## config.mk

```make
export PLATFORM = ihp-sg13g2
export DESIGN_NAME = button_event_classifier
export DESIGN_NICKNAME = d
export VERILOG_FILES = /design/src/rtl/button_pkg.sv /design/src/rtl/ms_tick_gen.sv /design/src/rtl/button_event_classifier.sv
export SDC_FILE = /design/constraint.sdc
export NUM_CORES = 1
export LEC_CHECK = 0
export ABC_AREA = 1
export BUFFER_PORTS_ARGS = -buffer_cell sg13g2_buf_4
export CORE_ASPECT_RATIO = 1.25
export CORE_UTILIZATION = 58
export DETAILED_ROUTE_END_ITERATION = 12
export PLACE_DENSITY_LB_ADDON = 0.25
export SLEW_MARGIN = 20
export SYNTH_ARGS = -nofsm -noshare
export SYNTH_HDL_FRONTEND = slang
export SYNTH_SLANG_ARGS = --single-unit
```

## constraint.sdc

```tcl
create_clock -name clk -period 1.6 [get_ports clk]
set_input_delay 0.32 -clock clk [delete_from_list [all_inputs] [get_ports clk]]
set_output_delay 0.32 -clock clk [all_outputs]
set_load 0.02 [all_outputs]
```

## src/rtl/button_pkg.sv

```systemverilog
// Shared types for the button gesture classifier: FSM state encoding and
// millisecond counter width.
package button_pkg;

    localparam int MS_CNT_W = 16;

    typedef enum logic [2:0] {
        ST_IDLE   = 3'd0,
        ST_PRESS  = 3'd1,
        ST_HELD   = 3'd2,
        ST_GAP    = 3'd3,
        ST_PRESS2 = 3'd4
    } btn_state_e;

endpackage

```

## src/rtl/ms_tick_gen.sv

```systemverilog
// Millisecond prescaler: tick_o is high for the last cycle of every
// CLK_FREQ*1000-cycle period; clr_i restarts the period from zero.
module ms_tick_gen #(
    parameter int CLK_FREQ = 50
) (
    input  logic clk,
    input  logic rst_n,
    input  logic clr_i,
    output logic tick_o
);

    localparam int DIV = CLK_FREQ * 1000;
    localparam int PW  = (DIV > 1) ? $clog2(DIV) : 1;

    logic [PW-1:0] presc_q;
    logic [PW-1:0] presc_d;

    assign tick_o = (presc_q == PW'(DIV - 1));

    always_comb begin
        presc_d = presc_q + PW'(1);
        if (clr_i || tick_o) begin
            presc_d = '0;
        end
    end

    always_ff @(posedge clk or negedge rst_n) begin
        if (!rst_n) begin
            presc_q <= '0;
        end else begin
            presc_q <= presc_d;
        end
    end

endmodule

```

## src/rtl/button_event_classifier.sv

```systemverilog
// Classifies a debounced button level into press/release/short/long/double-click
// pulses. Optional auto-repeat while held is enabled by defining BTN_AUTOREPEAT_EN.
module button_event_classifier
    import button_pkg::*;
#(
    parameter int CLK_FREQ  = 50,
    parameter int LONG_MS   = 1000,
    parameter int DCLICK_MS = 300,
    parameter int REPEAT_MS = 200
) (
    input  logic clk,
    input  logic rst_n,
    input  logic pb_db,
    output logic press_p,
    output logic release_p,
    output logic short_p,
    output logic long_p,
    output logic dclick_p,
    output logic repeat_p
);

    if (LONG_MS < 1 || LONG_MS > 65534 || DCLICK_MS < 1 || DCLICK_MS > 65534 ||
        REPEAT_MS < 1 || REPEAT_MS > 65534) begin : g_bad_params
        $error("button_event_classifier: *_MS parameters must be in 1..65534");
    end

    btn_state_e          state_q, state_d;
    logic                pb_prev_q;
    logic [MS_CNT_W-1:0] ms_cnt_q;
    logic                ms_tick;
    logic                clr;
    logic                rise, fall;
    logic                long_hit, dclick_hit;
    logic                press_q, release_q, short_q, long_q, dclick_q;
    logic                short_d, long_d, dclick_d;

    assign rise = pb_db & ~pb_prev_q;
    assign fall = ~pb_db & pb_prev_q;

    // Thresholds fire on the tick that moves ms_cnt onto the limit, so an event
    // lands exactly N ms after the transition that cleared the timer.
    assign long_hit   = ms_tick && (ms_cnt_q == MS_CNT_W'(LONG_MS - 1));
    assign dclick_hit = ms_tick && (ms_cnt_q == MS_CNT_W'(DCLICK_MS - 1));

`ifdef BTN_AUTOREPEAT_EN
    logic rpt_hit;
    logic repeat_q;
    assign rpt_hit = (state_q == ST_HELD) && !fall && ms_tick &&
                     (ms_cnt_q == MS_CNT_W'(REPEAT_MS - 1));
    assign clr      = (state_d != state_q) || rpt_hit;
    assign repeat_p = repeat_q;
`else
    assign clr      = (state_d != state_q);
    assign repeat_p = 1'b0;
`endif

    ms_tick_gen #(.CLK_FREQ(CLK_FREQ)) u_tick (
        .clk    (clk),
        .rst_n  (rst_n),
        .clr_i  (clr),
        .tick_o (ms_tick)
    );

    always_ff @(posedge clk or negedge rst_n) begin
        if (!rst_n) begin
            state_q   <= ST_IDLE;
            pb_prev_q <= 1'b0;
            ms_cnt_q  <= '0;
            press_q   <= 1'b0;
            release_q <= 1'b0;
            short_q   <= 1'b0;
            long_q    <= 1'b0;
            dclick_q  <= 1'b0;
        end else begin
            state_q   <= state_d;
            pb_prev_q <= pb_db;
            if (clr) begin
                ms_cnt_q <= '0;
            end else if (ms_tick && (ms_cnt_q != '1)) begin
                ms_cnt_q <= ms_cnt_q + MS_CNT_W'(1);
            end
            press_q   <= rise;
            release_q <= fall;
            short_q   <= short_d;
            long_q    <= long_d;
            dclick_q  <= dclick_d;
        end
    end

`ifdef BTN_AUTOREPEAT_EN
    always_ff @(posedge clk or negedge rst_n) begin
        if (!rst_n) begin
            repeat_q <= 1'b0;
        end else begin
            repeat_q <= rpt_hit;
        end
    end
`endif

    always_comb begin
        state_d = state_q;
        case (state_q)
            ST_IDLE:   if (rise) state_d = ST_PRESS;
            ST_PRESS: begin
                if (long_hit)  state_d = fall ? ST_IDLE : ST_HELD;
                else if (fall) state_d = ST_GAP;
            end
            ST_HELD:   if (fall) state_d = ST_IDLE;
            ST_GAP: begin
                if (rise)            state_d = ST_PRESS2;
                else if (dclick_hit) state_d = ST_IDLE;
            end
            ST_PRESS2: if (fall) state_d = ST_IDLE;
            default:   state_d = ST_IDLE;
        endcase
    end

    // A second press arriving on the window-expiry cycle counts as a double click.
    always_comb begin
        long_d   = (state_q == ST_PRESS) && long_hit;
        dclick_d = (state_q == ST_GAP) && rise;
        short_d  = (state_q == ST_GAP) && !rise && dclick_hit;
    end

    assign press_p   = press_q;
    assign release_p = release_q;
    assign short_p   = short_q;
    assign long_p    = long_q;
    assign dclick_p  = dclick_q;

endmodule

```

# Word-level counts from Yosys, hierarchy flattened
# Cells that the tools add are included.
dict set report word_totals {
  register_bits 41
  word_cells 47
  in_bits 3
  output_inout_bits 6
}
dict set report classes {
  eq_ne 9
  bitwise_logic 4
  reduce_logical 12
  addsub 2
  mux 11
}
# op n
set op_table {}
lappend op_table {{16-bit 2-to-1 mux} 3}
lappend op_table {{16-bit by 1-bit adder with 16-bit output (second input constant)} 2}
lappend op_table {{3-bit 2-to-1 mux} 6}
lappend op_table {{16-bit by 10-bit == test with 1-bit output (second input constant)} 1}
lappend op_table {{16-bit == test (second input constant)} 1}
lappend op_table {{16-bit by 9-bit == test with 1-bit output (second input constant)} 1}
lappend op_table {{16-bit != test (second input constant)} 1}
lappend op_table {{3-bit case mux with 4 select lines} 1}
lappend op_table {{1-bit logical AND} 7}
lappend op_table {{3-bit by 2-bit == test with 1-bit output (second input constant)} 2}
lappend op_table {{3-bit by 1-bit == test with 1-bit output (second input constant)} 1}
lappend op_table {{3-bit == test (second input constant)} 1}
lappend op_table {{3-bit logical NOT} 1}
lappend op_table {{3-bit != test} 1}
lappend op_table {{1-bit AND} 2}
lappend op_table {{2-bit 2-to-1 mux} 1}
lappend op_table {{1-bit inverter} 2}
lappend op_table {{2-bit nonzero test} 1}
lappend op_table {{2-bit OR reduction} 1}
lappend op_table {{1-bit logical NOT} 1}
lappend op_table {{1-bit logical OR} 1}

# Depth between registers and ports, before layout
# Gate-level depths: netlist of run 1.
dict set report logic_depth {
  ltp_word 8
  depth_mapped 15
  depth_no_buf 15
}

# Hierarchy
# A second synthesis of run 1 with hierarchy kept.
dict set report unflattened {
  hier_cells 273
  area_unflattened_um2 4015.3
}
# mod n_inst area_per_inst_um2 cells_per_inst seq_area_each_um2
set by_module_without_submodules {}
lappend by_module_without_submodules {button_event_classifier 1 2661.7 189 1224.7}
lappend by_module_without_submodules {ms_tick_gen 1 1353.5 84 783.8}

# Least setup slack after synthesis of run 1
# OpenSTA, ideal clock, no wires.
dict set report synth_path {
  path_type {reg2reg}
  startpoint {register u_tick.presc_q[0]}
  endpoint {register u_tick.presc_q[10]}
  arrival_time_ps 1282
  n_path_buf 1
  path_slack_ps 192
  required_time_ps 1474
  period_less_slack_ps 1408
  setup_time_ps 126
  stages_incl_launch_ff 14
  path_cell_list {dfrbpq_1 -> nand2_2 -> nor3_2 -> inv_2 -> nor3_2 -> nand2_1 -> nand2_1 -> nand2_1 -> nand2_2 -> nand2_2 -> nor2_2 -> nand3b_1 -> buf_4 -> nor3_2}
}
dict set report synth_between {
  elab_chain_len 8
  elab_cells_between_ends 11
  classes_between {1 x add/sub; 2 x eq/ne; 5 x mux; 3 x reduce/logical}
}
# element line_no
set synth_lines {}
lappend synth_lines {{start: declaration} ms_tick_gen.sv:15} ;# logic [PW-1:0] presc_q;
lappend synth_lines {{start signal: assignment} ms_tick_gen.sv:31} ;# presc_q <= presc_d;
lappend synth_lines {{16-bit == test} ms_tick_gen.sv:18} ;# assign tick_o = (presc_q == PW'(DIV - 1));
lappend synth_lines {{1-bit logical AND} button_event_classifier.sv:43} ;# assign dclick_hit = ms_tick && (ms_cnt_q == MS_CNT_W'(DCLICK_MS - 1));
lappend synth_lines {{3-bit 2-to-1 mux} button_event_classifier.sv:111} ;# else if (dclick_hit) state_d = ST_IDLE;
lappend synth_lines {{3-bit 2-to-1 mux} button_event_classifier.sv:110} ;# if (rise) state_d = ST_PRESS2;
lappend synth_lines {{3-bit case mux with 4 select lines} button_event_classifier.sv:102} ;# case (state_q)
lappend synth_lines {{3-bit != test} button_event_classifier.sv:53} ;# assign clr = (state_d != state_q);
lappend synth_lines {{1-bit logical OR} ms_tick_gen.sv:22} ;# if (clr_i || tick_o) begin
lappend synth_lines {{16-bit 2-to-1 mux (*)} ms_tick_gen.sv:22}
lappend synth_lines {{net u_tick.presc_d[10]} ms_tick_gen.sv:16} ;# logic [PW-1:0] presc_d;
# The timed path passes the listed nets; every way through them passes the cells marked *.
# A chain may end at the register's enable or synchronous reset.

# Final worst setup path of run 1
dict set report layout_path {
  startpoint {register u_tick.presc_q[10]}
  endpoint {register u_tick.presc_q[4]}
}
dict set report layout_between {
  elab_chain_len 8
  elab_cells_between_ends 10
  classes_between {2 x eq/ne; 5 x mux; 3 x reduce/logical}
}
# element line_no
set layout_lines {}
lappend layout_lines {{16-bit == test (*)} ms_tick_gen.sv:18}
lappend layout_lines {{1-bit logical AND} button_event_classifier.sv:43}
lappend layout_lines {{3-bit 2-to-1 mux} button_event_classifier.sv:111}
lappend layout_lines {{3-bit 2-to-1 mux} button_event_classifier.sv:110}
lappend layout_lines {{3-bit case mux with 4 select lines} button_event_classifier.sv:102}
lappend layout_lines {{3-bit != test} button_event_classifier.sv:53}
lappend layout_lines {{1-bit logical OR (*)} ms_tick_gen.sv:22}
lappend layout_lines {{16-bit 2-to-1 mux (*)} ms_tick_gen.sv:22}
lappend layout_lines {{net u_tick.presc_d[4]} ms_tick_gen.sv:16}
# Marks and branches as above.

==> flow_summary.yaml, run 1 <==
global_route:
  antenna_found_initial: 0
  grt.total_usage: 0.05880
  grt.metal4_usage: 0
  grt_pass1_vias: 1535
  gr-total-overflow: 0
  grt_max_degree: 9
  grt_pass1_wl_um: 8589
  grt_use_metal3: 0.08500
  grt.busiest_layer: "Metal2"
  use_metal2: 0.1575
worst_setup_path:
  crit_slowest_cell: "dfrbpq_2"
  cp.arrival_ns: 1.66
  critPathMaxStageDelay_ns: 0.19
  cp-startpoint: "u_tick.presc_q[10]$_DFF_PN0_"
  crit_top_cell: "nor3_2"
  path_cells: "inv_2, nand2b_1, nor2_2, nand2_2, nor3_2, buf_1, nand2_1, a22oi_1, nand3_1, nand3b_1, buf_2, nor3_2"
  cp_num_buf_inv: 3
  worstPathRequired_ns: 1.70
  critical_path_class: "reg -> reg"
  rr_startpoint: "u_tick.presc_q[10]$_DFF_PN0_"
  cp_max_fo: 5
  worst_setup_path_end_kind: "flip-flop"
  critPathTopFamily: "simple AND/OR/NAND/NOR gates"
  start_kind: "flip-flop"
timing:
  fin_crit_ns: 1.566
  rsz0062_at_grt: "true"
  clock.fmax_mhz: 638.8
  slew_headroom: 0.9077
  period_share: 0.9785
  slew_violations: 0
  finalSetupViolations: 0
  hold_viol: 0
  finalClockSkew_ns: 0.005677
  fin_setup_tns_ns: 0
  worst_pin_slew_ns: 0.2315
  drv_fanout: 0
floorplan:
  core_um2: 6134
  tap_cells: 0
  start_util: 0.5975
  die_w_um: 106.1
  die-height_um: 123.9
  die-area_um2: 13140
  fp-row-count: 23
  io_pins: 9
clock_tree:
  cts_tree: "done"
  cts_root_buf: "buf_4"
  numCtsBuffers: 9
  cts.sinks: 41
  cts.clk_slew.worst_paths_ns: 0.04
  htree_levels: 3
  clk_latency_ns: 0.22
  cts_buffer_depth: 2
synth:
  syn_inst: 232
  netlist_area_um2: 3665
  yosysUniqueCellTypes: 22
  syn_area_per_cell_um2: 15.80
  yosys_warnings: 1
  synth_flop_cell: "dfrbpq_1"
  synth_nets: 235
  ys_ff_latch: 41
  yosysSeqAreaShare: 0.5480
layout:
  syn_to_final_growth_pct: 15.10
  fin_nets: 279
  drive_gt1_frac: 0.2135
  seqCellArea_um2: 2014
  n_antenna_cell: 0
  num-fill-cells: 294
  multi_input_area_um2: 1522
power_and_ir_drop:
  power.total_uw: 2355
  p_leak_uw: 0.1401
  power_density_nw_per_um2: 558.2
  peakVddDrop_v: 0.006255
route:
  metal2_length_um: 3149
  drc: 0
  vias: 1561
  ant_nets: 0
  metal4_length_um: 121
  dr.pass1.iters: 4
  wl_per_cell_um: 18.72
  vias_per_cell: 5.555
  drtIter0Drc: 86
  routed_wl_um: 5261
  metal3_length_um: 1990
place:
  dpl.hpwl_um: 3878
  portBuffers: 7
  gp_congestion: 0.4453
hold_path:
  worstHoldPathType: "in -> reg"
  worstHoldStart: "pb_db"
flow_run:
  max_cap_violations: 0
status:
  status: "complete, no violations"
final timing paths:
check	slack, ns	end	cells past startpoint
max in group asynchronous	0.86	ms_cnt_q[10]$_DFFE_PN0P_	3
min reg2reg	0.28	u_tick.presc_q[0]$_DFF_PN0_	1
min in group asynchronous	0.29	pb_prev_q$_DFF_PN0_	1
min	0.19	pb_prev_q$_DFF_PN0_	1
max reg2reg	0.03	u_tick.presc_q[4]$_DFF_PN0_	12
max	0.03	u_tick.presc_q[4]$_DFF_PN0_	12
layer usage:
layer,up-vias,part of all wire
Metal3,20,0.38
Metal2,669,0.60
Metal4,0,0.023
Metal1,872,-
Metal5,-,0
registers in the layout, indices dropped and copies added, names as in the netlist:
register        cells
press_p             1
ms_cnt_q           16
dclick_p            1
pb_prev_q           1
short_p             1
state_q             3
u_tick.presc_q     16
release_p           1
long_p              1
per-stage QoR:
step	instance area, um^2	hold slack (ns)	setup WS [ns]	utilization	instances
6_report	4218	0.1899	0.03446	0.6877	281
5_1_grt	4218	0.1669	-0.08118	0.6877	281
4_1_cts	4044	0.1800	0.01076	0.6593	271
3_5_place_dp	3876	0.2732	0.03152	0.6318	255
3_3_place_gp	3876	0.2588	0.06610	0.6318	255
2_1_floorplan	3665	0.2501	0.1921	-	232
logic make-up after synthesis:
kind of cell              synth area share
and+or+nand+nor                     0.3480
DFF                                 0.5480
buffers and inverters              0.05347
AOI/OAI and AO/OA                  0.02870
xor gates and xnor gates           0.01980
other                             0.001980
synth_stat cells, types with 2 or more instances:
| master | n | area share |
|---|---|---|
| nor2_1 | 49 | 0.097 |
| dfrbpq_1 | 41 | 0.55 |
| inv_1 | 28 | 0.042 |
| nand2_1 | 24 | 0.048 |
| nor3_1 | 21 | 0.052 |
| nor3_2 | 13 | 0.058 |
| nand3_1 | 9 | 0.022 |
| a21oi_1 | 8 | 0.020 |
| nand2b_1 | 7 | 0.017 |
| nand4_1 | 6 | 0.018 |
| nor2b_1 | 6 | 0.015 |
| xnor2_1 | 5 | 0.020 |
| nand2_2 | 4 | 0.012 |
| buf_4 | 2 | 0.0079 |
| nor2_2 | 2 | 0.0059 |
layout by cell type, fill, tap and decap left out, types with 3 or more instances in the layout:
master    count
a21oi_1       8
buf_1        23
buf_2         4
buf_4        17
dfrbpq_1     38
dfrbpq_2      3
inv_1        33
inv_2         3
nand2_1      20
nand2_2       8
nand2b_1      7
nand3_1       9
nand4_1       6
nor2_1       46
nor2_2        5
nor2b_1       6
nor3_1       15
nor3_2       19
xnor2_1       5
power by group:
part	switching (uW)	internal, uW	total, uW
Clock	227	219	447
Combinational	252	165	418
Sequential	30.1	1460	1490
final cells by class:
class                           count  area share
Clock buffer                        9     0.03097
Clock inverter                      7    0.009032
Inverter                           29     0.03871
Multi-Input combinational cell    158      0.3609
Sequential cell                    41      0.4774
Tie cell                            1    0.001720
Timing Repair Buffer               36     0.08129
timing repair:
action	in CTS	in global routing
setup buffers	0	10
resized for setup	0	23
endpoints found under the setup margin	0	30
hold buffers	0	0
(Power assumes the default switching activity.)
==> run 2, diff against run 1 <==
- CELL_PAD_IN_SITES_DETAIL_PLACEMENT: not set -> 2
- CELL_PAD_IN_SITES_GLOBAL_PLACEMENT: not set -> 2
- CORE_UTILIZATION: 58 -> 40
==> run 2 against run 1 <==
Effect of this change:
- the flow now finishes with violations (setup timing)
- cell count up 7.1%
- sequential share of layout area down 2.4 points
- via count up 11%
- maximum frequency down 4.8%
- combinational power up 18%
- highest routed layer unchanged
==> flow_summary.yaml, run 2 (synthesis results as in run 1) <==
status:
  status: "finished with violations"
  violations: "setup timing"
worst_setup_path:
  worst_r2r_path_depth: 11
  worst_setup_path_end_kind: "flip-flop"
  cp.arrival_ns: 1.75
  critPathTopFamily: "simple AND/OR/NAND/NOR gates"
  worstPathRequired_ns: 1.70
  crit_top_cell: "nand3_1"
  cp_max_fo: 7
  ff2ff_setup_slack_ns: -0.04
  crit_slowest_cell: "dfrbpq_1"
  start_kind: "flip-flop"
  critical_path_class: "reg -> reg"
  critPathMaxStageDelay_ns: 0.20
  cp.depth: 11
  cp_num_buf_inv: 1
  path_cells: "nand2_1, nor2b_1, nand3_1, nor2_1, nand3_1, nand2_1, nand2_2, nand3_1, nand3b_1, buf_4, nor3_1"
clock_tree:
  htree_levels: 3
  hold_buffers: 0
  clk_latency_ns: 0.23
  cts_root_buf: "buf_4"
  cts.sinks: 41
  numCtsBuffers: 9
  cts.clk_slew.worst_paths_ns: 0.04
  cts_buffer_depth: 2
  cts_tree: "done"
floorplan:
  die_w_um: 120.6
  die-area_um2: 17130
  core_um2: 8671
  io_pins: 9
  die-height_um: 142.0
  tap_cells: 0
  fp-row-count: 27
  start_util: 0.4227
layout:
  biggestRegsByFlops: "ms_cnt_q x16, u_tick.presc_q x16, state_q x3"
  n_antenna_cell: 0
  layout_commonest_cell: "nor2_1"
  mostFrequentLayoutCells: "nor2_1, dfrbpq_1, buf_1, inv_1"
  fin_nets: 299
  drive_gt1_frac: 0.2326
  syn_to_final_growth_pct: 20.84
timing:
  fin_setup_tns_ns: -0.2651
  slew_headroom: 0.9169
  drv_fanout: 0
  finalSetupViolations: 14
  rsz0062_at_grt: "true"
  finalClockSkew_ns: 0.002534
  hold_viol: 0
  fin_crit_ns: 1.645
  clock.fmax_mhz: 608.0
  period_share: 1.028
  holdWs_ns: 0.1805
  worst_pin_slew_ns: 0.2084
  slew_violations: 0
  setup_slack_ns: -0.04468
route:
  drc: 0
  drtIter0Drc: 96
  wl_per_cell_um: 24.07
  routed_wl_um: 7245
  vias: 1740
  vias_per_cell: 5.781
  ant_nets: 0
  dr.pass1.iters: 4
global_route:
  grt.total_usage: 0.05867
  antenna_found_initial: 0
  grt_max_degree: 9
  gr-total-overflow: 0
  grt_pass1_wl_um: 10980
  grt_pass1_vias: 1810
hold_path:
  worstHoldPathType: "in -> reg"
  hold_depth: 1
power_and_ir_drop:
  clockPowerShare: 0.189
  peakVddDrop_v: 0.004201
  seq_power_share: 0.610
  p_int_uw: 1890
  p_comb_frac: 0.201
  power_density_nw_per_um2: 553.8
  swShare: 0.2295
  power.total_uw: 2453
  p_switching_uw: 563.0
  p_leak_uw: 0.2780
place:
  gp_congestion: 0.4452
  portBuffers: 7
  dpl.hpwl_um: 4928
flow_run:
  max_cap_violations: 0
## run 2: cell types whose count changed in the layout (fill, tap and decap cells not counted), moves of 2 or more
cell / delta
buf_1: +16
nor2_1: -4
dfrbpq_2: -2
nor2b_2: +3
buf_8: +2
dfrbpq_1: +2
nor2b_1: -3
nand2_2: +3
nand2_1: -3
nor2_2: +4
## run 2: final timing paths
kind                                           endpoint                         from
max in group asynchronous  u_tick.presc_q[13]$_DFF_PN0_                        rst_n
setup reg to reg            u_tick.presc_q[1]$_DFF_PN0_      ms_cnt_q[0]$_DFFE_PN0P_
hold / removal                      pb_prev_q$_DFF_PN0_                        pb_db
setup / recovery            u_tick.presc_q[1]$_DFF_PN0_      ms_cnt_q[0]$_DFFE_PN0P_
min in group asynchronous   u_tick.presc_q[0]$_DFF_PN0_                        rst_n
hold reg to reg             u_tick.presc_q[0]$_DFF_PN0_  u_tick.presc_q[0]$_DFF_PN0_
## run 2: timing repair
item	4_1_cts	5_1_grt
setup buffers	0	25
resized for setup	0	34
endpoints found under the setup margin	0	31
## run 2: cell type report
cell class | count | area (um^2)
fill | 554 | 4242
sequential | 41 | 2010
multi-input combinational | 158 | 1551
timing repair buffer | 56 | 529.8
inverter | 29 | 161.5
clock buffer | 9 | 130.6
clock inverter | 7 | 38.10
tie | 1 | 7.258
## run 2: through the flow
stage	worst slack, ns	instance area (um^2)	instances	utilization
after floorplan	0.1921	3665	232	-
after global placement	0.1048	3923	260	0.4524
after detailed placement	0.07356	3923	260	0.4524
after CTS	0.01408	4091	276	0.4719
after global routing	-0.1706	4429	301	0.5108
final	-0.04468	4429	301	0.5108
## run 2: routing by layer
| metal | vias to the layer above | routed length, um | global-route usage |
|---|---|---|---|
| Metal5 | - | 0 | 0 |
| Metal4 | 0 | 20 | 0 |
| Metal1 | 911 | - | - |
| Metal2 | 821 | 4589 | 0.1648 |
| Metal3 | 8 | 2636 | 0.07940 |
## run 2: power groups by stage
stage | Combinational [uW] | Clock [uW] | Sequential [uW]
global placement | 346 | 0 | 1510
global route | 543 | 531 | 1500
finish | 494 | 463 | 1500
detailed placement | 351 | 0 | 1510
CTS | 356 | 480 | 1490
floorplan | 245 | 0 | 1500
==> run 3, diff against run 2 <==
- SETUP_SLACK_MARGIN: not set -> 0.05
==> run 3 against run 2 <==
Effect of this change:
- the flow now finishes without violations
- non-clock buffer count decreased by 7
- final area hardly changed
- power is 1.3% higher
- critical endpoint is now u_tick.presc_q[15]$_DFF_PN0_
- largest cell class unchanged
==> flow_summary.yaml, run 3 (synthesis results as in run 1) <==
worst_setup_path:
  cp_max_fo: 3
  critical_path_class: "reg -> reg"
  cp.arrival_ns: 1.66
  cp.depth: 11
  rr_startpoint: "u_tick.presc_q[2]$_DFF_PN0_"
  path_cells: "inv_1, nor3_2, buf_2, nand4_1, nor3_2, nand4_1, nor3_2, buf_2, nand3_1, nand2_1, nor2b_1"
  worstPathRequired_ns: 1.72
  crit_top_cell: "nor3_2"
  ff2ff_setup_slack_ns: 0.06
  crit_slowest_cell: "dfrbpq_2"
  critPathMaxStageDelay_ns: 0.20
  worst_setup_path_end_kind: "flip-flop"
  worst_r2r_path_depth: 11
  worst_r2r_endpoint: "u_tick.presc_q[15]$_DFF_PN0_"
  start_kind: "flip-flop"
  cp_num_buf_inv: 3
  critPathTopFamily: "simple AND/OR/NAND/NOR gates"
timing:
  period_share: 0.9609
  holdWs_ns: 0.1770
  finalClockSkew_ns: 0.003769
  worst_pin_slew_ns: 0.1995
  drv_fanout: 0
  slew_violations: 0
  fin_setup_tns_ns: 0
  hold_viol: 0
  fin_crit_ns: 1.538
  slew_headroom: 0.9205
  finalSetupViolations: 0
  rsz0062_at_grt: "true"
  clock.fmax_mhz: 650.4
power_and_ir_drop:
  power.total_uw: 2485
  p_leak_uw: 0.2760
  power_density_nw_per_um2: 560.7
  peakVddDrop_v: 0.004285
clock_tree:
  cts_buffer_depth: 2
  cts_tree: "done"
  clk_latency_ns: 0.24
  cts.clk_slew.worst_paths_ns: 0.04
  cts.sinks: 41
  htree_levels: 3
  hold_buffers: 0
  cts_root_buf: "buf_4"
  numCtsBuffers: 9
route:
  drc: 0
  top_layer_used: "Metal4"
  metal2_length_um: 4556
  dr.pass1.iters: 4
  drtIter0Drc: 92
  routed_wl_um: 7098
  wl_per_cell_um: 24.14
  metal4_length_um: 10
  vias: 1709
  metal3_length_um: 2532
  ant_nets: 0
  vias_per_cell: 5.813
global_route:
  grt.total_usage: 0.05927
  grt_pass1_vias: 1827
  gr-total-overflow: 0
  antenna_found_initial: 0
  grt_pass1_wl_um: 11110
  grt_max_degree: 9
place:
  dpl.hpwl_um: 4928
  dp.cells: 260
  postPlaceCellArea_um2: 3923
  gp_congestion: 0.4452
  portBuffers: 7
floorplan:
  core_um2: 8671
  io_pins: 9
  start_util: 0.4227
  tap_cells: 0
  die-height_um: 142.0
  die_w_um: 120.6
  die-area_um2: 17130
  fp-row-count: 27
hold_path:
  hold_depth: 1
  holdPathEnd: "pb_prev_q$_DFF_PN0_"
  worstHoldPathType: "in -> reg"
  worstHoldStart: "pb_db"
layout:
  biggestRegsByFlops: "ms_cnt_q x16, u_tick.presc_q x16, state_q x3"
  fin_nets: 292
  stdcell_count: 294
  mostFrequentLayoutCells: "nor2_1, buf_1, inv_1, dfrbpq_1, nor3_2"
  layout_commonest_cell: "nor2_1"
  num-fill-cells: 571
  fin_area_um2: 4433
  n_antenna_cell: 0
  syn_to_final_growth_pct: 20.94
  drive_gt1_frac: 0.2993
flow_run:
  max_cap_violations: 0
status:
  status: "complete, no violations"
==> run 3: cell count changes in the layout (fill, tap and decap cells not counted), sizes merged <==
cell	previous run	this run
buf	65	58
==> run 3: per-stage QoR <==
step | util | setup slack, ns
after global routing | 0.5112 | -0.1056
final | 0.5112 | 0.06248
after detailed placement | 0.4524 | 0.07356
after global placement | 0.4524 | 0.1048
after CTS | 0.4735 | 0.07257
after floorplan | - | 0.1921
==> run 3: how the worst max path moves through the flow <==
stage	to	startpoint	slack, ns
after floorplan	u_tick.presc_q[10]$_DFF_PN0_	u_tick.presc_q[0]$_DFF_PN0_	0.19
after global placement	u_tick.presc_q[15]$_DFF_PN0_	u_tick.presc_q[0]$_DFF_PN0_	0.10
after detailed placement	u_tick.presc_q[15]$_DFF_PN0_	u_tick.presc_q[0]$_DFF_PN0_	0.07
after CTS	ms_cnt_q[14]$_DFFE_PN0P_	u_tick.presc_q[0]$_DFF_PN0_	0.07
after global routing	u_tick.presc_q[15]$_DFF_PN0_	u_tick.presc_q[2]$_DFF_PN0_	-0.11
final	u_tick.presc_q[15]$_DFF_PN0_	u_tick.presc_q[2]$_DFF_PN0_	0.06
==> run 3: cell type report <==
| cell class | count | area, um^2 | share of cell area |
|---|---|---|---|
| flip-flops and latches | 41 | 2029 | 0.4576 |
| tie cells | 1 | 7.258 | 0.001637 |
| clock inverters | 7 | 38.10 | 0.008596 |
| clock buffers | 9 | 130.6 | 0.02947 |
| repair buffers | 49 | 489.9 | 0.1105 |
| inverters | 29 | 172.4 | 0.03889 |
| multi-input cells | 158 | 1566 | 0.3533 |
==> run 3: power by group <==
group          internal (uW)  switching, uW
sequential              1460           33.0
clock                    220            247
combinational            234            287
total                   1920            567
==> run 3: what timing repair did <==
item,CTS,global route
resized for setup,0,53
setup endpoints to repair,1,31
endpoints found under the hold margin,0,0
pin swaps,1,16
setup buffers,2,16
==> run 3: routing by layer <==
layer   GRT usage  up-vias
Metal5          0        -
Metal4          0        0
Metal1          -      900
Metal2     0.1665      802
Metal3    0.08026        7
